===== src/rtl/shot_manager_if.sv =====
// Bundles the fire, frame, delete and shot-table signals between the ship,
// collision controller, renderer and the shot manager.
interface shot_manager_if #(
    parameter int MAX_SHOTS   = 10,
    parameter int ENTITY_SIZE = 34
);
    logic                             fire_valid;
    logic                             fire_ready;
    logic [9:0]                       fire_x;
    logic [9:0]                       fire_y;
    logic [2:0]                       fire_dir;
    logic                             frame_tick;
    logic                             delete_shot;
    logic [9:0]                       shot_address;
    logic [MAX_SHOTS*ENTITY_SIZE-1:0] shots;
    logic                             busy;
    logic                             fire_dropped;
    logic [3:0]                       active_count;

    modport master (
        output fire_valid, fire_x, fire_y, fire_dir, frame_tick,
               delete_shot, shot_address,
        input  fire_ready, shots, busy, fire_dropped, active_count
    );

    modport slave (
        input  fire_valid, fire_x, fire_y, fire_dir, frame_tick,
               delete_shot, shot_address,
        output fire_ready, shots, busy, fire_dropped, active_count
    );
endinterface


===== src/rtl/shot_manager.sv =====
// Player shot table: spawns shots on fire, moves and ages every active shot
// once per frame with a one-slot-per-cycle scan, and clears deleted slots.
module shot_manager #(
    parameter int MAX_SHOTS   = 10,
    parameter int ENTITY_SIZE = 34,
    parameter int SHOT_SPEED  = 4,
    parameter int SHOT_LIFE   = 60
) (
    input  logic           clk,
    input  logic           reset_n,
    shot_manager_if.slave  sif
);
    localparam int IDX_W = (MAX_SHOTS > 1) ? $clog2(MAX_SHOTS) : 1;
    localparam logic [9:0]       SPEED   = 10'(SHOT_SPEED);
    localparam logic [7:0]       LIFE    = 8'(SHOT_LIFE);
    localparam logic [IDX_W-1:0] LAST_IX = IDX_W'(MAX_SHOTS - 1);

    typedef enum logic {IDLE, SCAN} state_t;

    state_t                 state_q;
    logic [IDX_W-1:0]       idx_q;
    logic                   busy_q;

    logic [ENTITY_SIZE-1:0] slot_q [MAX_SHOTS];
    logic [ENTITY_SIZE-1:0] slot_d [MAX_SHOTS];
    logic                   fire_dropped_q, fire_dropped_d;
    logic [3:0]             active_count_q, active_count_d;

    logic                   fire_accept;
    logic                   free_found;
    logic [IDX_W-1:0]       free_idx;
    logic [ENTITY_SIZE-1:0] new_rec;

    function automatic logic [9:0] step_x(input logic [2:0] dir, input logic [9:0] x);
        case (dir)
            3'd1, 3'd2, 3'd3: return x + SPEED;
            3'd5, 3'd6, 3'd7: return x - SPEED;
            default:          return x;
        endcase
    endfunction

    function automatic logic [9:0] step_y(input logic [2:0] dir, input logic [9:0] y);
        case (dir)
            3'd3, 3'd4, 3'd5: return y + SPEED;
            3'd7, 3'd0, 3'd1: return y - SPEED;
            default:          return y;
        endcase
    endfunction

    // One frame of motion and ageing; a shot on its last frame retires instead.
    function automatic logic [ENTITY_SIZE-1:0] advance(input logic [ENTITY_SIZE-1:0] rec);
        logic [ENTITY_SIZE-1:0] r;
        r = rec;
        if (rec[33:26] == 8'd1) begin
            r = '0;
        end else begin
            r[33:26] = rec[33:26] - 8'd1;
            r[15:6]  = step_x(rec[3:1], rec[15:6]);
            r[25:16] = step_y(rec[3:1], rec[25:16]);
        end
        return r;
    endfunction

    always_ff @(posedge clk) begin
        if (!reset_n) begin
            state_q <= IDLE;
            idx_q   <= '0;
            busy_q  <= 1'b0;
        end else begin
            case (state_q)
                IDLE: begin
                    if (sif.frame_tick) begin
                        state_q <= SCAN;
                        idx_q   <= '0;
                        busy_q  <= 1'b1;
                    end
                end
                SCAN: begin
                    if (idx_q == LAST_IX) begin
                        state_q <= IDLE;
                        busy_q  <= 1'b0;
                    end else begin
                        idx_q <= idx_q + 1'b1;
                    end
                end
                default: begin
                    state_q <= IDLE;
                    busy_q  <= 1'b0;
                end
            endcase
        end
    end

    always_comb begin
        fire_accept = sif.fire_valid && (state_q == IDLE);
        free_found  = 1'b0;
        free_idx    = '0;
        for (int i = MAX_SHOTS - 1; i >= 0; i--) begin
            if (!slot_q[i][0]) begin
                free_found = 1'b1;
                free_idx   = IDX_W'(i);
            end
        end

        new_rec        = '0;
        new_rec[0]     = 1'b1;
        new_rec[3:1]   = sif.fire_dir;
        new_rec[15:6]  = sif.fire_x;
        new_rec[25:16] = sif.fire_y;
        new_rec[33:26] = LIFE;

        fire_dropped_d = fire_accept && !free_found;
        active_count_d = '0;
        // Later writes win: delete overrides the scan update, which overrides fire.
        for (int i = 0; i < MAX_SHOTS; i++) begin
            slot_d[i] = slot_q[i];
            if (fire_accept && free_found && (free_idx == IDX_W'(i)))
                slot_d[i] = new_rec;
            if ((state_q == SCAN) && (idx_q == IDX_W'(i)) && slot_q[i][0])
                slot_d[i] = advance(slot_q[i]);
            if (sif.delete_shot && (sif.shot_address == 10'(i)))
                slot_d[i] = '0;
            active_count_d = active_count_d + {3'b000, slot_d[i][0]};
        end
    end

    always_ff @(posedge clk) begin
        if (!reset_n) begin
            for (int i = 0; i < MAX_SHOTS; i++) slot_q[i] <= '0;
            fire_dropped_q <= 1'b0;
            active_count_q <= '0;
        end else begin
            slot_q         <= slot_d;
            fire_dropped_q <= fire_dropped_d;
            active_count_q <= active_count_d;
        end
    end

    assign sif.fire_ready   = (state_q == IDLE);
    assign sif.busy         = busy_q;
    assign sif.fire_dropped = fire_dropped_q;
    assign sif.active_count = active_count_q;

    for (genvar g = 0; g < MAX_SHOTS; g++) begin : g_pack
        assign sif.shots[g*ENTITY_SIZE +: ENTITY_SIZE] = slot_q[g];
    end
endmodule


===== src/flat_wrapper.sv =====
// flat-port wrapper written by rule: the top's interface ports become plain ports
module shot_manager_flat 
#(
    parameter int MAX_SHOTS   = 10,
    parameter int ENTITY_SIZE = 34,
    parameter int SHOT_SPEED  = 4,
    parameter int SHOT_LIFE   = 60
)
  (clk, reset_n, sif_fire_valid, sif_fire_x, sif_fire_y, sif_fire_dir, sif_frame_tick, sif_delete_shot, sif_shot_address, sif_fire_ready, sif_shots, sif_busy, sif_fire_dropped, sif_active_count);
  shot_manager_if #(.MAX_SHOTS(MAX_SHOTS), .ENTITY_SIZE(ENTITY_SIZE)) sif_i ();
  input  logic clk;
  input  logic reset_n;
  input wire logic [$bits(sif_i.fire_valid)-1:0] sif_fire_valid;
  input wire logic [$bits(sif_i.fire_x)-1:0] sif_fire_x;
  input wire logic [$bits(sif_i.fire_y)-1:0] sif_fire_y;
  input wire logic [$bits(sif_i.fire_dir)-1:0] sif_fire_dir;
  input wire logic [$bits(sif_i.frame_tick)-1:0] sif_frame_tick;
  input wire logic [$bits(sif_i.delete_shot)-1:0] sif_delete_shot;
  input wire logic [$bits(sif_i.shot_address)-1:0] sif_shot_address;
  output wire logic [$bits(sif_i.fire_ready)-1:0] sif_fire_ready;
  output wire logic [$bits(sif_i.shots)-1:0] sif_shots;
  output wire logic [$bits(sif_i.busy)-1:0] sif_busy;
  output wire logic [$bits(sif_i.fire_dropped)-1:0] sif_fire_dropped;
  output wire logic [$bits(sif_i.active_count)-1:0] sif_active_count;
  assign sif_i.fire_valid = sif_fire_valid;
  assign sif_i.fire_x = sif_fire_x;
  assign sif_i.fire_y = sif_fire_y;
  assign sif_i.fire_dir = sif_fire_dir;
  assign sif_i.frame_tick = sif_frame_tick;
  assign sif_i.delete_shot = sif_delete_shot;
  assign sif_i.shot_address = sif_shot_address;
  assign sif_fire_ready = sif_i.fire_ready;
  assign sif_shots = sif_i.shots;
  assign sif_busy = sif_i.busy;
  assign sif_fire_dropped = sif_i.fire_dropped;
  assign sif_active_count = sif_i.active_count;
  shot_manager #(.MAX_SHOTS(MAX_SHOTS), .ENTITY_SIZE(ENTITY_SIZE), .SHOT_SPEED(SHOT_SPEED), .SHOT_LIFE(SHOT_LIFE)) u_core (.clk(clk), .reset_n(reset_n), .sif(sif_i));
endmodule

===== config.mk =====
export PLATFORM = asap7
export DESIGN_NAME = shot_manager_flat
export DESIGN_NICKNAME = d
export VERILOG_FILES = /design/src/rtl/shot_manager_if.sv /design/src/rtl/shot_manager.sv /design/src/flat_wrapper.sv
export SDC_FILE = /design/constraint.sdc
export NUM_CORES = 1
export LEC_CHECK = 0
export BUFFER_PORTS_ARGS = -buffer_cell BUFx2_ASAP7_75t_R
export CAP_MARGIN = 30
export CORE_UTILIZATION = 32
export CORNER = BC
export CTS_BUF_LIST = BUFx8_ASAP7_75t_R BUFx16f_ASAP7_75t_R
export CTS_CLUSTER_DIAMETER = 8
export DETAILED_ROUTE_END_ITERATION = 6
export GPL_ROUTABILITY_DRIVEN = 0
export SLEW_MARGIN = 20
export SYNTH_ARGS = -nofsm -noshare
export SYNTH_HDL_FRONTEND = slang
export SYNTH_SLANG_ARGS = --single-unit

===== constraint.sdc =====
# times in ps, capacitances in fF
create_clock -name clk -period 480 [get_ports clk]
set_input_delay 24 -clock clk [delete_from_list [all_inputs] [get_ports clk]]
set_output_delay 24 -clock clk [all_outputs]
set_load 1 [all_outputs]

===== asap7_excerpts/config.mk =====
# From asap7/config.mk (excerpt)
# The design's config.mk overrides what is set with ?=.
export DONT_USE_CELLS          = *x1p*_ASAP7* *xp*_ASAP7*
export DONT_USE_CELLS          += SDF* ICG*
export MIN_ROUTING_LAYER       ?= M2
export MIN_CLK_ROUTING_LAYER   ?= M4
export MAX_ROUTING_LAYER       ?= M7

===== asap7_excerpts/tech.lef =====
# From asap7/lef/asap7_tech_1x_201209.lef (excerpt)
LAYER M1
  TYPE ROUTING ;
  DIRECTION VERTICAL ;
  PITCH 0.036 ;
  WIDTH 0.018 ;
END M1
LAYER M2
  TYPE ROUTING ;
  DIRECTION HORIZONTAL ;
  WIDTH 0.018 ;
  PITCH 0.045 0.036 ;
END M2
LAYER M3
  TYPE ROUTING ;
  DIRECTION VERTICAL ;
  PITCH 0.036 ;
  WIDTH 0.018 ;
END M3
LAYER M4
  TYPE ROUTING ;
  DIRECTION HORIZONTAL ;
  PITCH 0.048 ;
  WIDTH 0.024 ;
END M4
LAYER M5
  TYPE ROUTING ;
  DIRECTION VERTICAL ;
  PITCH 0.048 ;
  WIDTH 0.024 ;
END M5
LAYER M6
  TYPE ROUTING ;
  DIRECTION HORIZONTAL ;
  PITCH 0.064 ;
  WIDTH 0.032 ;
END M6
LAYER M7
  TYPE ROUTING ;
  DIRECTION VERTICAL ;
  PITCH 0.064 ;
  WIDTH 0.032 ;
  TYPE ROUTING ;
  DIRECTION VERTICAL ;
END M7
# From asap7/lef/asap7sc7p5t_28_R_1x_220121a.lef (excerpt)
SITE asap7sc7p5t
  CLASS CORE ;
  SIZE 0.054 BY 0.270 ;
END asap7sc7p5t

===== asap7_excerpts/setRC.tcl =====
# From asap7/setRC.tcl (excerpt)
# Resistance in kohm and capacitance in fF, per um of wire. Final timing uses extracted values instead.
set_layer_rc -layer M2 -resistance 4.62311E-02 -capacitance 1.84542E-01
set_layer_rc -layer M3 -resistance 3.63251E-02 -capacitance 1.53955E-01
set_layer_rc -layer M4 -resistance 2.03083E-02 -capacitance 1.89434E-01
set_layer_rc -layer M5 -resistance 1.93005E-02 -capacitance 1.71593E-01
set_layer_rc -layer M6 -resistance 1.18619E-02 -capacitance 1.76146E-01
set_layer_rc -layer M7 -resistance 1.25311E-02 -capacitance 1.47030E-01
set_wire_rc -signal -resistance 3.23151E-02 -capacitance 1.73323E-01
set_wire_rc -clock -resistance 5.13971E-02 -capacitance 1.44549E-01

===== asap7_excerpts/cells.lib =====
/* Excerpt of the cell library that the flow read, with its values unchanged. Cells: for some kinds
   of gate, the type with the most total area after synthesis of run 1. Some cells of the worst
   setup path after layout of run 1 are included. Delay tables are given for some arcs of that path,
   cut to the rows and columns near its slews and loads. Where several tables fit an arc's edges,
   the slowest sets its delay; tables that set no delay on this path are left out. Units and nominal
   conditions, the same in each file, are given once. Everything else is left out. */
/* asap7/lib/NLDM/asap7sc7p5t_AO_RVT_FF_nldm_211120.lib.gz */
library (asap7sc7p5t_AO_RVT_FF_nldm_211120) {
  delay_model : table_lookup;
  capacitive_load_unit (1,ff);
  leakage_power_unit : "1pW";
  time_unit : "1ps";
  voltage_unit : "1V";
  nom_temperature : 0;
  nom_voltage : 0.77;
  operating_conditions (PVT_0P77V_0C) {
    process : 1;
    temperature : 0;
    voltage : 0.77;
  }
  cell (AO221x1_ASAP7_75t_R) {
    area : 0.1458;
    leakage_power () {
      value : 77.6341;
    }
    pin (Y) {
      direction : output;
      function : "(A1 * A2) + (B1 * B2) + (C)";
    }
    pin (A1) {
      direction : input;
      capacitance : 0.524398;
      rise_capacitance : 0.51688;
      fall_capacitance : 0.524398;
    }
    pin (A2) {
      direction : input;
      capacitance : 0.490212;
      rise_capacitance : 0.487368;
      fall_capacitance : 0.490212;
    }
    pin (B1) {
      direction : input;
      capacitance : 0.570435;
      rise_capacitance : 0.570421;
      fall_capacitance : 0.570435;
    }
    pin (B2) {
      direction : input;
      capacitance : 0.537586;
      rise_capacitance : 0.537586;
      fall_capacitance : 0.532511;
    }
    pin (C) {
      direction : input;
      capacitance : 0.534412;
      rise_capacitance : 0.526688;
      fall_capacitance : 0.534412;
    }
  }
}
/* asap7/lib/NLDM/asap7sc7p5t_INVBUF_RVT_FF_nldm_220122.lib.gz */
library (asap7sc7p5t_INVBUF_RVT_FF_nldm_211120) {
  lu_table_template (delay_template_7x7_x1) {
    variable_1 : input_net_transition;
    variable_2 : total_output_net_capacitance;
  }
  cell (INVx1_ASAP7_75t_R) {
    area : 0.04374;
    pin (Y) {
      direction : output;
      function : "!A";
      timing () {
        related_pin : "A";
        timing_sense : negative_unate;
        timing_type : combinational;
        cell_rise (delay_template_7x7_x1) {
          index_1 ("20, 40");
          index_2 ("0.72, 1.44, 2.88, 5.76");
          values ( \
            "8.68634, 11.5546, 16.0743, 23.6779", \
            "11.5826, 15.3862, 21.4407, 30.6086" \
          );
        }
      }
    }
    pin (A) {
      direction : input;
      capacitance : 0.683716;
      rise_capacitance : 0.683678;
      fall_capacitance : 0.683716;
    }
  }
}
/* asap7/lib/NLDM/asap7sc7p5t_SIMPLE_RVT_FF_nldm_211120.lib.gz */
library (asap7sc7p5t_SIMPLE_RVT_FF_nldm_250407) {
  lu_table_template (delay_template_7x7) {
    variable_1 : input_net_transition;
    variable_2 : total_output_net_capacitance;
  }
  cell (AND5x1_ASAP7_75t_R) {
    area : 0.11664;
    pin (Y) {
      direction : output;
      function : "(A * B * C * D * E)";
      timing () {
        related_pin : "C";
        timing_sense : positive_unate;
        timing_type : combinational;
        cell_rise (delay_template_7x7) {
          index_1 ("10, 20, 40");
          index_2 ("5.76, 11.52, 23.04");
          values ( \
            "42.8791, 58.7997, 89.2705", \
            "44.4403, 60.3535, 90.8422", \
            "47.2935, 63.2605, 93.7601" \
          );
        }
      }
    }
    pin (A) {
      direction : input;
      capacitance : 0.565781;
      rise_capacitance : 0.563914;
      fall_capacitance : 0.565781;
    }
    pin (B) {
      direction : input;
      capacitance : 0.521039;
      rise_capacitance : 0.521039;
      fall_capacitance : 0.510908;
    }
    pin (C) {
      direction : input;
      capacitance : 0.519626;
      rise_capacitance : 0.519626;
      fall_capacitance : 0.508592;
    }
    pin (D) {
      direction : input;
      capacitance : 0.519304;
      rise_capacitance : 0.519304;
      fall_capacitance : 0.507665;
    }
    pin (E) {
      direction : input;
      capacitance : 0.560405;
      rise_capacitance : 0.560405;
      fall_capacitance : 0.547897;
    }
  }
  cell (FAx1_ASAP7_75t_R) {
    area : 0.20412;
    pin (CON) {
      direction : output;
      function : "(!A * !B) + (!A * !CI) + (!B * !CI)";
      timing () {
        related_pin : "A";
        timing_sense : negative_unate;
        timing_type : combinational;
        when : "(B * !CI)";
        cell_rise (delay_template_7x7) {
          index_1 ("5, 10, 20");
          index_2 ("0.72, 1.44");
          values ( \
            "14.0461, 17.826", \
            "15.4004, 19.193", \
            "17.8778, 21.6702" \
          );
        }
      }
    }
    pin (SN) {
      direction : output;
      function : "(A * B * !CI) + (A * !B * CI) + (!A * B * CI) + (!A * !B * !CI)";
    }
    pin (A) {
      direction : input;
      capacitance : 2.04328;
      rise_capacitance : 2.04328;
      fall_capacitance : 2.0414;
    }
    pin (B) {
      direction : input;
      capacitance : 2.24198;
      rise_capacitance : 2.23871;
      fall_capacitance : 2.24198;
    }
    pin (CI) {
      direction : input;
      capacitance : 1.65129;
      rise_capacitance : 1.64904;
      fall_capacitance : 1.65129;
    }
  }
  cell (NAND2x1_ASAP7_75t_R) {
    area : 0.08748;
    pin (Y) {
      direction : output;
      function : "(!A) + (!B)";
      timing () {
        related_pin : "B";
        timing_sense : negative_unate;
        timing_type : combinational;
        cell_fall (delay_template_7x7) {
          index_1 ("5, 10, 20");
          index_2 ("1.44, 2.88, 5.76");
          values ( \
            "6.60964, 9.56679, 15.401", \
            "8.04685, 11.0664, 16.9149", \
            "9.95867, 13.8238, 19.9753" \
          );
        }
      }
    }
    pin (A) {
      direction : input;
      capacitance : 1.07898;
      rise_capacitance : 1.07898;
      fall_capacitance : 1.04531;
    }
    pin (B) {
      direction : input;
      capacitance : 1.08055;
      rise_capacitance : 1.07894;
      fall_capacitance : 1.08055;
    }
  }
  cell (XNOR2x2_ASAP7_75t_R) {
    area : 0.16038;
    cell_leakage_power : 154.365;
    leakage_power () {
      value : 154.365;
    }
    pin (Y) {
      direction : output;
      function : "(A * B) + (!A * !B)";
    }
    pin (A) {
      direction : input;
      capacitance : 1.08224;
      rise_capacitance : 1.07583;
      fall_capacitance : 1.08224;
    }
    pin (B) {
      direction : input;
      capacitance : 1.01434;
      rise_capacitance : 1.01434;
      fall_capacitance : 0.918217;
    }
  }
}
/* asap7/lib/NLDM/asap7sc7p5t_SEQ_RVT_FF_nldm_220123.lib */
library (asap7sc7p5t_SEQ_RVT_FF_nldm_220123) {
  cell (DFFHQNx1_ASAP7_75t_R) {
    area : 0.2916;
    leakage_power () {
      value : 150.698;
    }
    pin (QN) {
      direction : output;
      function : "IQN";
    }
    pin (CLK) {
      direction : input;
      capacitance : 0.52201;
      rise_capacitance : 0.517449;
      fall_capacitance : 0.52201;
    }
    pin (D) {
      direction : input;
      capacitance : 0.62135;
      rise_capacitance : 0.62135;
      fall_capacitance : 0.619256;
    }
    ff (IQN,IQNN) {
      clocked_on : "CLK";
      next_state : "!D";
    }
  }
}

Word-level counts from Yosys, hierarchy flattened:

Cells that the tools add are included.

* word-level logic and storage cells: 505
* input port bits: 38
* latch bits: 0
* register bits: 351
* memories: 0
* RAM bits: 0
* bits in read-only memories: 0

* $mul: 0
* divide/modulo/power cells: 0
* $lt $le $gt $ge: 0
* mux-type cells: 99
* shift-type cells: 0
* bitwise gates (word level): 2
* equal/unequal tests: 140
* reduce and logical (&&, ||, !) cells: 149
* add/subtract/negate cells: 60

Operator list (number)
* $mux W34: 20
* $pmux W10 S2: 20
* $mux W28: 10
* $add A10 B3 Y10 const B: 20
* $sub A10 B3 Y10 const B: 20
* $eq A3 B3 Y1 const B: 40
* $reduce_or A3 Y1: 40
* $eq A8 B1 Y1 const B: 10
* $ne A4 B4 Y1 const B: 20
* $sub A8 B1 Y8 const B: 10
* $reduce_and A2 Y1: 32
* $eq A3 B2 Y1 const B: 20
* $mux W6: 10
* $mux W4: 12
* $logic_and A1 B1 Y1: 43
* $eq A10 B3 Y1 const B: 4
* $add A4 B1 Y4: 8
* $eq A4 B3 Y1 const B: 8
* $eq A3 B1 Y1 const B: 10
* $logic_not A3 Y1: 10
* $ne A2 B2 Y1 const B: 13
* $mux W1: 24
* $eq A10 B2 Y1 const B: 2
* $eq A10 B4 Y1 const B: 2
* 14 further kinds: 42

Logic depth before layout (Yosys ltp):

Gate-level depths: netlist of run 1.

* word-level depth: 24
* depth in mapped cells: 20
* mapped depth without buffers: 18

Worst setup path after synthesis of run 1:

Ideal clock, no wire load.

* kind: register -> register
* start point: register u_core.state_q
* end point: register u_core.active_count_q[2], in the netlist u_core.sif.active_count[2]
* clock period less this slack: 446.6 ps
* path buffers: 3
* data arrival time: 431.6 ps
* stages on the path, launching flop included: 21
* data required time: 465.0 ps
* library setup time: 15.0 ps
* setup slack: 33.4 ps
* path through: DFFHQNx1 -> BUFx6f -> NAND2x2 -> OR5x1 -> BUFx6f -> OR3x1 -> NOR2x1 -> BUFx2 -> AO21x1 -> AND2x2 -> FAx1 -> INVx1 -> FAx1 -> INVx1 -> FAx1 -> INVx1 -> FAx1 -> INVx1 -> FAx1 -> XOR2x2 -> AND2x2

RTL lines
* from (decl): line shot_manager.sv:20 `state_t state_q;`
* from (signal assigned): line shot_manager.sv:66 `state_q <= IDLE;`
* from (signal assigned): line shot_manager.sv:73 `state_q <= SCAN;`
* from (signal assigned): line shot_manager.sv:80 `state_q <= IDLE;`
* to (signal assigned): line shot_manager.sv:135 `active_count_q <= active_count_d;`
* to (decl): line shot_manager.sv:27 `logic [3:0] active_count_q, active_count_d;`

Worst setup path after layout of run 1:

* start point: register u_core.slot_q (netlist bit u_core.sif.shots[63])
* end point: register u_core.active_count_q[2], in the netlist u_core.sif.active_count[2]

* cells in the longest elaborated chain, start to end: 13

Ends and longest elaborated chain
* from (decl): line shot_manager.sv:24 `logic [ENTITY_SIZE-1:0] slot_q [MAX_SHOTS];`
* from (signal assigned): line shot_manager.sv:133 `slot_q <= slot_d;`
* $eq A8 B1 Y1: line shot_manager.sv:54 `if (rec[33:26] == 8'd1) begin`
* $mux W6: line shot_manager.sv:54
* $mux W34: line shot_manager.sv:119 `if ((state_q == SCAN) && (idx_q == IDX_W'(i)) && slot_q[i][0])`
* $mux W1: line shot_manager.sv:121 `if (sif.delete_shot && (sif.shot_address == 10'(i)))`
* $add A1 B1 Y2: line shot_manager.sv:123 `active_count_d = active_count_d + {3'b000, slot_d[i][0]};`
* $add A4 B1 Y4 (8 in series): line shot_manager.sv:123

No other way between the ends. The select of a mux whose other input is x is not followed.
A chain may end at the register's enable or synchronous reset.

Use of the excerpt's cells after synthesis of run 1:

Cells by type
* DFFHQNx1: number 331, area 96.520 um^2
* XNOR2x2: number 187, area 29.991 um^2
* AO221x1: number 140, area 20.412 um^2
* INVx1: number 434, area 18.983 um^2
* NAND2x1: number 158, area 13.822 um^2
* FAx1: number 35, area 7.144 um^2
* AND5x1: number 16, area 1.866 um^2
* types not in the excerpt (33): number 1166, area 112.616 um^2
* total: number 2467, area 301.354 um^2

Worst setup path after layout of run 1, arc by arc:

With extracted wires. A load is pins plus wire; the timer also models wire resistance, so a delay can differ from the table's value at that load.

* kind: register -> register
* clock arrival at the launching flip-flop: 70.5 ps

Arc by arc
* DFFHQNx1: timing arc CLK->QN, edge in and out rise->rise, input wire delay 0.0 ps, slew at the input 10.1 ps, fanout 5, output load 3.98 fF, arc delay 47.4 ps, output arrival 117.9 ps
* AND5x1: timing arc C->Y, edge in and out rise->rise, input wire delay 0.2 ps, slew at the input 33.1 ps, fanout 3, output load 2.39 fF, arc delay 36.9 ps, output arrival 155.0 ps
* AND4x1: timing arc D->Y, edge in and out rise->rise, input wire delay 0.3 ps, slew at the input 21.9 ps, fanout 3, output load 3.54 fF, arc delay 32.8 ps, output arrival 188.1 ps
* AND3x1: timing arc C->Y, edge in and out rise->rise, input wire delay 0.5 ps, slew at the input 27.8 ps, fanout 1, output load 0.62 fF, arc delay 19.3 ps, output arrival 207.9 ps
* OR2x2: timing arc B->Y, edge in and out rise->rise, input wire delay 0.0 ps, slew at the input 8.6 ps, fanout 2, output load 2.29 fF, arc delay 16.0 ps, output arrival 223.9 ps
* NAND2x1: timing arc B->Y, edge in and out rise->fall, input wire delay 0.1 ps, slew at the input 11.3 ps, fanout 1, output load 1.89 fF, arc delay 9.2 ps, output arrival 233.1 ps
* NAND2x1: timing arc A->Y, edge in and out fall->rise, input wire delay 0.3 ps, slew at the input 15.4 ps, fanout 2, output load 2.76 fF, arc delay 16.7 ps, output arrival 250.2 ps
* XOR2x2: timing arc B->Y, edge in and out rise->rise, input wire delay 0.5 ps, slew at the input 22.8 ps, fanout 1, output load 2.13 fF, arc delay 30.2 ps, output arrival 280.9 ps
* FAx1: timing arc A->SN, edge in and out rise->fall, input wire delay 0.1 ps, slew at the input 11.2 ps, fanout 1, output load 0.84 fF, arc delay 29.9 ps, output arrival 310.9 ps
* INVx1: timing arc A->Y, edge in and out fall->rise, input wire delay 0.1 ps, slew at the input 21.2 ps, fanout 1, output load 2.15 fF, arc delay 14.0 ps, output arrival 325.0 ps
* FAx1: timing arc A->SN, edge in and out rise->fall, input wire delay 0.1 ps, slew at the input 18.1 ps, fanout 1, output load 0.81 fF, arc delay 31.3 ps, output arrival 356.4 ps
* INVx1: timing arc A->Y, edge in and out fall->rise, input wire delay 0.1 ps, slew at the input 21.5 ps, fanout 1, output load 2.08 fF, arc delay 13.8 ps, output arrival 370.3 ps
* FAx1: timing arc A->SN, edge in and out rise->rise, input wire delay 0.1 ps, slew at the input 17.8 ps, fanout 1, output load 0.76 fF, arc delay 28.4 ps, output arrival 398.9 ps
* INVx1: timing arc A->Y, edge in and out rise->fall, input wire delay 0.1 ps, slew at the input 26.3 ps, fanout 1, output load 2.07 fF, arc delay 13.0 ps, output arrival 412.0 ps
* FAx1: timing arc A->CON, edge in and out fall->rise, input wire delay 0.1 ps, slew at the input 16.7 ps, fanout 1, output load 0.75 fF, arc delay 17.2 ps, output arrival 429.3 ps
* INVx1: timing arc A->Y, edge in and out rise->fall, input wire delay 0.0 ps, slew at the input 25.5 ps, fanout 1, output load 1.77 fF, arc delay 11.9 ps, output arrival 441.2 ps
* FAx1: timing arc CI->CON, edge in and out fall->rise, input wire delay 0.1 ps, slew at the input 15.0 ps, fanout 2, output load 2.52 fF, arc delay 26.1 ps, output arrival 467.4 ps
* XOR2x2: timing arc A->Y, edge in and out rise->rise, input wire delay 0.1 ps, slew at the input 43.6 ps, fanout 1, output load 0.63 fF, arc delay 30.4 ps, output arrival 498.0 ps
* AND2x2: timing arc B->Y, edge in and out rise->rise, input wire delay 0.0 ps, slew at the input 7.2 ps, fanout 1, output load 0.76 fF, arc delay 14.0 ps, output arrival 512.0 ps

* data arrival time: 512.1 ps
* data required time: 542.2 ps
* setup slack: 30.2 ps

==> results by group, run 1 <==
Status
  • Status: finished clean

Hold path
  • Hold Path Class: in2reg
  • Hold path startpoint: sif_fire_y[6]
  • Hold EP: u_core.sif.shots[90]$_SDFFE_PP0P_
  • Hold path depth: 3

Global routing
  • Total track usage: 10.2%
  • Grt M3 use: 20.3%
  • First-pass GRT wire length: 13300 µm
  • GR Overflow Total: 0
  • Largest net degree at the start of global routing: 38
  • GR Util M2: 24.2%
  • Top Usage Layer GRT: M2
  • M4 Track Usage GR: 3.59%
  • Vias in the first global route: 20700

Setup path
  • Flop2flop setup slack: 30 ps
  • Critical path endpoint category: flop
  • Crit-path max FO: 5
  • Critical path startpoint category: flop
  • Most used cell, CP: FAx1
  • R2R cell count: 18
  • Worst path cell trace: AND5x1 > AND4x1 > AND3x1 > OR2x2 > NAND2x1 > NAND2x1 > XOR2x2 > FAx1 > INVx1 > FAx1 > INVx1 > FAx1 > INVx1 > FAx1 > INVx1 > FAx1 > XOR2x2 > AND2x2
  • R2r startpoint: u_core.sif.shots[63]$_SDFFE_PP0P_
  • Slowest cell delay on critical path: 47 ps
  • Data required time of the critical path: 542 ps
  • Critical path class: reg2reg
  • Critical-path top delay cell: DFFHQNx1
  • RR Endpoint: u_core.sif.active_count[2]$_SDFF_PN0_
  • Worst EP arrival: 512 ps

Power
  • Power density over cell area: 8010 nW/µm²
  • Maximum VDD drop: 0.00307 V
  • Overall Power: 2.78 mW
  • Pleak: 236 nW

Clock network
  • Reg clk slew, reported paths: 11 ps
  • TritonCTS clock tree: done
  • CTS Root Buffer Type: BUFx8
  • CTS Sinks: 331
  • Post-CTS setup buffer count: 0
  • Worst-Skew Late Latency: 74 ps
  • TritonCTS Buffers: 38
  • Clock buffer depth: 3
  • H-tree Lvls: 2

STA
  • Hold Vio Cnt, Final: 0
  • Total Neg Setup Slack: 0 ps
  • Worst-Margin Slew: 165 ps
  • Final setup viols: 0
  • Pins over their slew limit: 0
  • Clk_skew: 8.62 ps
  • Tcrit/Tclk final: 93.7%
  • F_max: 2220 MHz
  • Slew HR: 48.5%
  • RSZ-0062 raised after global routing: no
  • Final min period: 450 ps

Die
  • Initial core utilization: 32.3%
  • Die span in x: 32.7 µm
  • Num ports: 385
  • Core area: 934 µm²
  • Die area: 1070 µm²
  • FP Rows: 113
  • Die H: 32.7 µm

Routing
  • M2 Wirelength: 3690 µm
  • Vias per cell: 8.03
  • Routed length on M3: 4480 µm
  • Residual DRC: 0
  • ANT nets after route: 0
  • Initial DRC count: 928
  • WL/cell: 3.10 µm
  • M4 Wirelength: 1100 µm
  • Routed WL: 9540 µm
  • DRT Pass-1 Iters: 7
  • Via count: 24700

Job
  • Max-Cap Viols: 0

Cells and area
  • Finished Cell Area: 347 µm²
  • Post-Layout Cell Count: 3079
  • Share of layout cells above drive strength 1: 35.4%
  • Area grow syn2layout: 15.1%
  • Number of antenna repair diodes: 0
  • Commonest non-fill, non-tap cell in the layout: INVx1
  • Most frequent cells in the layout: 435 x INVx1, 393 x BUFx2, 331 x DFFHQNx1
  • Final nets: 2839

Synth
  • Asr flop ratio synth: 0%
  • Area contributors post-synth: DFFHQNx1 32%, XNOR2x2 10%, AO221x1 6.8%, INVx1 6.3%, AND3x1 6.2%
  • Top FF cell, synth: DFFHQNx1
  • Share of the synthesized area in the top cell type: 32.0%
  • Mapped Area: 301 µm²
  • Ys Warns: 1
  • Mapped Avg Cell Area: 0.122 µm²
  • Post-Synthesis Cells: 2467
  • Sequential fraction of the synthesis area: 32.0%
  • Synth area leader: DFFHQNx1
  • Synth cell types: 40
  • FF+latch count, synth: 331

Placement
  • Placed cell area: 326 µm²
  • DP Cell Count: 2980
  • # port buffers: 364
  • Post-DP HPWL: 6780 µm
[timing repair]
item,CTS,global route
hold endpoints to repair,72,0
hold buffers,29,0
gates resized for setup,0,0
endpoints found under the setup margin,0,0
[critical path: cells and delay by family, from the launching register on]
kind          cells  cell delay (ps)
flops             1               47
fa+ha+maj         5              133
xor+xnor          2               61
buf+inv           4               53
simple gates      7              145
[report_power, final]
part | switching [mW] | leakage [nW] | internal, mW
Sequential | 0.0233 | 54.5 | 1.07
Clock | 0.607 | 15.9 | 0.798
Combinational | 0.147 | 166 | 0.131
[metrics by stage]
step	hold WS [ps]	setup WS [ps]	util (%)
after floorplan	29.9	33.4	-
after global placement	43.0	29.3	34.8
after detailed placement	42.5	28.2	34.8
after CTS	0.0243	31.5	37.1
after global routing	1.13	15.7	37.1
final	3.55	30.2	37.1
[metal layers]
layer / part of all wire (%) / vias up
M7: 0 / -
M6: 0 / 0
M5: 2.8 / 2
M4: 12 / 302
M3: 47 / 1637
M2: 39 / 13800
M1: - / 8976
[flip-flops by register name, summed over array words and instances (netlist names)]
signal	count
u_core.sif.fire_dropped	1
u_core.sif.shots	320
u_core.idx_q	4
u_core.state_q	1
u_core.sif.busy	1
u_core.sif.active_count	4
[layout make-up]
type | count | area (µm²)
Tap cell | 283 | 8.25
Timing Repair Buffer | 404 | 29.6
Sequential cell | 331 | 96.5
Fill cell | 4639 | 587
Multi-Input combinational cell | 1537 | 173
Clock inverter | 29 | 6.77
Inverter | 434 | 19.0
Clock buffer | 41 | 12.4
Tie cell | 20 | 0.875
[Yosys cell counts (15+ instances only)]
cell type    n
FAx1        35
DFFHQNx1   331
AND3x1     213
AO21x1      90
OR4x1       27
AND4x1      39
OAI21x1     24
OR5x1       15
XNOR2x2    187
AND2x2      96
AO32x1      81
OR3x1       59
INVx1      434
BUFx2      151
NOR2x1      60
OA21x2     128
OA211x2     57
AOI21x1     24
OR2x2       19
AO22x1      29
AND5x1      16
AO221x1    140
NAND2x1    158
[worst max-delay path by stage]
stage,start,end,slack [ps],cells past startpoint
2_1_floorplan,u_core.state_q$_SDFF_PN0_,u_core.sif.active_count[2]$_SDFF_PN0_,33,20
3_3_place_gp,sif_shot_address[7],u_core.sif.active_count[2]$_SDFF_PN0_,29,18
3_5_place_dp,sif_shot_address[7],u_core.sif.active_count[2]$_SDFF_PN0_,28,18
4_1_cts,u_core.sif.shots[63]$_SDFFE_PP0P_,u_core.sif.active_count[2]$_SDFF_PN0_,31,18
5_1_grt,u_core.sif.shots[63]$_SDFFE_PP0P_,u_core.sif.active_count[2]$_SDFF_PN0_,16,18
6_report,u_core.sif.shots[63]$_SDFFE_PP0P_,u_core.sif.active_count[2]$_SDFF_PN0_,30,18
[kinds of logic (layout without fill, tap and decap cells)]
kind of cell             after synthesis  after routing  share of synthesized area (%)
AND/OR/NAND/NOR                      711            711                           21.4
buffers and inverters                598            908                           10.4
AO/OA/AOI/OAI                        582            582                           22.7
flip-flops                           331            331                           32.0
XOR/XNOR                             198            198                           10.5
adder cells (fa/ha/maj)               46             46                           2.85
other                                  1             20                         0.0145
Power figures use the tool's default switching activity.
==> inputs of run 2 (changes only) <==
Clock period 480 ps to 576 ps, I/O delays scaled along.
==> results by group, run 2 (synthesis gave the netlist of run 1 again) <==
Clock network
  • CTS Sinks: 331
  • Reg clk slew, reported paths: 12 ps
  • Worst-Skew Late Latency: 73 ps
  • TritonCTS Buffers: 38
  • H-tree Lvls: 2
  • TritonCTS clock tree: done
  • Post_cts resized: 0
  • Post-CTS setup buffer count: 0
  • Clock buffer depth: 3
  • CTS Root Buffer Type: BUFx8

Power
  • Pleak: 234 nW
  • Power density over cell area: 6680 nW/µm²
  • Maximum VDD drop: 0.00329 V
  • Overall Power: 2.30 mW

STA
  • Hold Vio Cnt, Final: 0
  • Pins over their slew limit: 0
  • F_max: 2050 MHz
  • Total Neg Setup Slack: 0 ps
  • Tcrit/Tclk final: 84.5%
  • Slew HR: 47.1%
  • Worst-Margin Slew: 169 ps
  • Final min period: 487 ps
  • Final setup viols: 0
  • Hold_ws: 5.08 ps
  • Clk_skew: 7.59 ps
  • RSZ-0062 raised after global routing: no

Setup path
  • Critical path endpoint category: flop
  • Worst path cell trace: OR5x1 > NOR2x1 > AND2x2 > OA222x2 > FAx1 > INVx1 > FAx1 > INVx1 > FAx1 > INVx1 > FAx1 > INVx1 > FAx1 > XOR2x2 > AND2x2
  • Data required time of the critical path: 637 ps
  • Critical path startpoint category: flop
  • Worst EP arrival: 548 ps
  • Crit path max-delay family: simple AND/OR/NAND/NOR gates
  • Crit path buffers/inverters: 4
  • Critical path class: reg2reg
  • Crit-path max FO: 29
  • Critical-path top delay cell: DFFHQNx1
  • Most used cell, CP: FAx1
  • Slowest cell delay on critical path: 66 ps

Global routing
  • Grt M3 use: 20.0%
  • First-pass GRT wire length: 13200 µm
  • Top Usage Layer GRT: M2
  • Largest net degree at the start of global routing: 38
  • Vias in the first global route: 20700
  • M4 Track Usage GR: 3.47%
  • Total track usage: 10.1%
  • GR Overflow Total: 0
  • GR Util M2: 23.9%

Job
  • Max-Cap Viols: 0

Routing
  • M4 Wirelength: 1090 µm
  • Vias per cell: 8.06
  • Routed WL: 9440 µm
  • Initial DRC count: 862
  • Via count: 24600
  • WL/cell: 3.09 µm
  • ANT nets after route: 0
  • Routed length on M3: 4380 µm
  • Residual DRC: 0
  • DRT Pass-1 Iters: 4
  • M2 Wirelength: 3610 µm

Cells and area
  • Final nets: 2814
  • Number of antenna repair diodes: 0
  • Area grow syn2layout: 14.4%
  • Max reg flops: 320
  • Most frequent cells in the layout: 436 x INVx1, 376 x BUFx2, 331 x DFFHQNx1
  • Commonest non-fill, non-tap cell in the layout: INVx1
  • Filler Cells Inserted: 4571
  • Share of layout cells above drive strength 1: 34.7%

Die
  • Die area: 1070 µm²
  • Die span in x: 32.7 µm
  • Die H: 32.7 µm
  • Initial core utilization: 32.3%
  • Core area: 934 µm²
  • FP Rows: 113
  • Num ports: 385

Hold path
  • Hold Path Class: in2reg

Status
  • Status: finished clean

Placement
  • Post-DP HPWL: 6710 µm
  • # port buffers: 364
run 2: cell count changes in the layout (fill, tap and decap cells not counted), moves of 2 or more:
| cell | previous run | this run |
|---|---|---|
| BUFx3 | 11 | 3 |
| BUFx8 | 5 | 7 |
| INVx8 | 4 | 2 |
| INVx3 | 2 | 0 |
| CKINVDCx10 | 0 | 3 |
| BUFx2 | 393 | 376 |
| CKINVDCx8 | 5 | 2 |
run 2: stage by stage:
step / instance area (µm²) / utilization, % / setup slack (ps) / cells
after detailed placement: 325 / 34.8 / 86.4 / 2972
final: 345 / 36.9 / 89.0 / 3053
after global placement: 325 / 34.8 / 85.2 / 2972
after global routing: 345 / 36.9 / 69.5 / 3053
after floorplan: 302 / - / 129 / 2486
after CTS: 345 / 36.9 / 86.5 / 3053
run 2: timing repair:
action	4_1_cts	5_1_grt
setup endpoints to repair	0	0
endpoints found under the hold margin	40	0
hold buffers	12	0
run 2: path summary, 6_finish.rpt:
kind                                            from                                    end  slack (ps)  cells after the start
setup / recovery      u_core.sif.shots[0]$_SDFF_PN0_  u_core.sif.active_count[2]$_SDFF_PN0_          89                     15
hold / removal                         sif_fire_y[0]      u_core.sif.shots[84]$_SDFFE_PP0P_           5                      3
setup reg to reg      u_core.sif.shots[0]$_SDFF_PN0_  u_core.sif.active_count[2]$_SDFF_PN0_          89                     15
hold reg to reg   u_core.sif.shots[176]$_SDFFE_PP0P_     u_core.sif.shots[176]$_SDFFE_PP0P_          43                      2
run 2: final cells by class:
class	count	area, µm²	area share (%)
clock inverters	27	6.50	1.89
flip-flops and latches	331	96.5	28.0
repair buffers	379	27.7	8.03
tie cells	20	0.875	0.254
clock buffers	42	12.5	3.61
well taps	283	8.25	2.39
multi-input cells	1537	173	50.3
inverters	434	19.0	5.51
run 2: metal layers:
layer  vias up  part of all wire (%)
M1        8926                     -
M2       13600                    38
M3        1733                    46
M4         305                    12
M5           0                   3.7
M6           0                     0
M7           -                     0
run 2: tightest hold or removal path, delay by kind of cell:
family                 cells  cell delay (ps)
buffers and inverters      2               36
AOI/OAI and AO/OA          1               24
run 2: power by group:
part | total (mW) | internal (mW) | switching, mW
combinational | 0.229 | 0.107 | 0.122
sequential | 0.912 | 0.893 | 0.0195
clock | 1.16 | 0.659 | 0.501
total | 2.30 | 1.66 | 0.643
==> inputs of run 3 (changes only) <==
Clock period 576 ps to 490 ps, I/O delays scaled along.
==> results by group, run 3 (synthesis gave the netlist of run 1 again) <==
Status
  • Status: finished clean

Global routing
  • Vias in the first global route: 20600
  • GR Overflow Total: 0
  • Largest net degree at the start of global routing: 38
  • First-pass GRT wire length: 13200 µm
  • Total track usage: 10.2%

Clock network
  • Post_cts resized: 0
  • H-tree Lvls: 2
  • TritonCTS Buffers: 38
  • CTS Root Buffer Type: BUFx8
  • Clock buffer depth: 3
  • TritonCTS clock tree: done
  • Reg clk slew, reported paths: 10 ps
  • Worst-Skew Late Latency: 76 ps
  • CTS Sinks: 331

Routing
  • DRT Pass-1 Iters: 5
  • Via count: 24600
  • Vias per cell: 8.01
  • ANT nets after route: 0
  • WL/cell: 3.09 µm
  • Residual DRC: 0
  • Initial DRC count: 841
  • Routed WL: 9490 µm

Placement
  • # port buffers: 364
  • DP Worst Slack: 38.5 ps
  • Placed cell area: 326 µm²
  • Post-DP HPWL: 6750 µm
  • DP Cell Count: 2981

Cells and area
  • Number of antenna repair diodes: 0
  • Commonest non-fill, non-tap cell in the layout: INVx1
  • Register area: 96.5 µm²
  • Most frequent cells in the layout: 434 x INVx1, 390 x BUFx2, 331 x DFFHQNx1
  • Finished Cell Area: 346 µm²
  • Filler Cells Inserted: 4600
  • Max reg flops: 320
  • Share of layout cells above drive strength 1: 35.3%
  • Multi-input logic area: 173 µm²
  • Final nets: 2837
  • Area grow syn2layout: 15.0%
  • Post-Layout Cell Count: 3076

Setup path
  • R2R cell count: 18
  • Critical path startpoint category: flop
  • Worst setup path endpoint: u_core.sif.active_count[2]$_SDFF_PN0_
  • Crit path buffers/inverters: 4
  • Critical-path top delay cell: DFFHQNx1
  • Crit path max-delay family: simple AND/OR/NAND/NOR gates
  • R2r startpoint: u_core.sif.shots[62]$_SDFFE_PP0P_
  • Most used cell, CP: FAx1
  • Crit path from: u_core.sif.shots[62]$_SDFFE_PP0P_
  • Worst EP arrival: 514 ps
  • Critical path class: reg2reg
  • Cell depth of the worst setup path: 18
  • Critical path endpoint category: flop
  • Crit-path max FO: 6
  • Worst path cell trace: AND5x1 > AND4x1 > AND3x1 > OR2x2 > NAND2x1 > NAND2x1 > XOR2x2 > FAx1 > INVx1 > FAx1 > INVx1 > FAx1 > INVx1 > FAx1 > INVx1 > FAx1 > XOR2x2 > AND2x2
  • Data required time of the critical path: 551 ps
  • Flop2flop setup slack: 37 ps
  • RR Endpoint: u_core.sif.active_count[2]$_SDFF_PN0_
  • Slowest cell delay on critical path: 49 ps

STA
  • Slew HR: 49.2%
  • Tcrit/Tclk final: 92.4%
  • Hold Vio Cnt, Final: 0
  • Final min period: 453 ps
  • Pins over their slew limit: 0
  • Worst-Margin Slew: 162 ps
  • Total Neg Setup Slack: 0 ps
  • Final setup viols: 0
  • Clk_skew: 8.53 ps
  • Hold_ws: 2.78 ps
  • Setup ws final: 37.2 ps
  • F_max: 2210 MHz
  • RSZ-0062 raised after global routing: no

Die
  • FP Rows: 113
  • Num ports: 385
  • Core area: 934 µm²
  • Die H: 32.7 µm
  • Die span in x: 32.7 µm
  • Initial core utilization: 32.3%
  • Die area: 1070 µm²

Power
  • Maximum VDD drop: 0.00334 V
  • Pleak: 236 nW
  • Power density over cell area: 7800 nW/µm²

Job
  • Max-Cap Viols: 0

Hold path
  • Hold Path Class: in2reg
run 3: cell types whose count changed in the layout (fill, tap and decap cells not counted), moves of 2 or more:
cell,previous run,this run
BUFx3,3,12
INVx1,436,434
CKINVDCx14,2,0
BUFx2,376,390
run 3: worst min-delay path by stage:
| stage | from | end | cells after the start |
|---|---|---|---|
| after floorplan | sif_frame_tick | u_core.state_q$_SDFF_PN0_ | 2 |
| final | sif_fire_y[6] | u_core.sif.shots[90]$_SDFFE_PP0P_ | 3 |
| after global placement | u_core.sif.shots[254]$_SDFFE_PP0P_ | u_core.sif.shots[254]$_SDFFE_PP0P_ | 2 |
| after global routing | sif_fire_y[5] | u_core.sif.shots[259]$_SDFFE_PP0P_ | 3 |
| after detailed placement | u_core.sif.shots[211]$_SDFFE_PP0P_ | u_core.sif.shots[211]$_SDFFE_PP0P_ | 2 |
| after CTS | sif_fire_y[5] | u_core.sif.shots[259]$_SDFFE_PP0P_ | 3 |
run 3: report_power, final:
| group | switching, mW | leakage, nW | internal, mW |
|---|---|---|---|
| combinational | 0.146 | 166 | 0.128 |
| clock | 0.581 | 15.6 | 0.776 |
| sequential | 0.0220 | 54.5 | 1.05 |
run 3: metal layers:
metal	vias up	track usage, %	share of wire, %	routed length [µm]
M7	-	0	0	0
M6	0	0	0.011	1
M5	6	1.86	3.0	281
M4	318	3.61	12	1130
M3	1729	20.2	47	4460
M2	13600	23.9	38	3620
M1	8970	-	-	-
run 3: timing repair:
| item | in CTS | in global routing |
|---|---|---|
| setup buffers | 0 | 0 |
| hold endpoints to repair | 70 | 0 |
| hold buffers | 26 | 0 |
run 3: final cells by class:
| class | count | area share (%) |
|---|---|---|
| multi-input combinational | 1537 | 50.1 |
| sequential | 331 | 27.9 |
| timing repair buffer | 402 | 8.51 |
| inverter | 434 | 5.48 |
| clock buffer | 42 | 3.59 |
| tap | 283 | 2.38 |
| clock inverter | 27 | 1.86 |
| tie | 20 | 0.253 |
run 3: stage by stage:
step	util [%]	total power [mW]
2_1_floorplan	-	1.31
3_3_place_gp	34.9	1.37
3_5_place_dp	34.9	1.37
4_1_cts	37.1	2.72
5_1_grt	37.1	2.76
6_report	37.1	2.70
run 3: worst register-to-register path: cells and delay by family, from the launching register on:
family | cells | stage delay [ps]
adders and majority gates | 5 | 132
xor gates and xnor gates | 2 | 60
and+or+nand+nor | 7 | 148
DFF | 1 | 49
buffers and inverters | 4 | 53
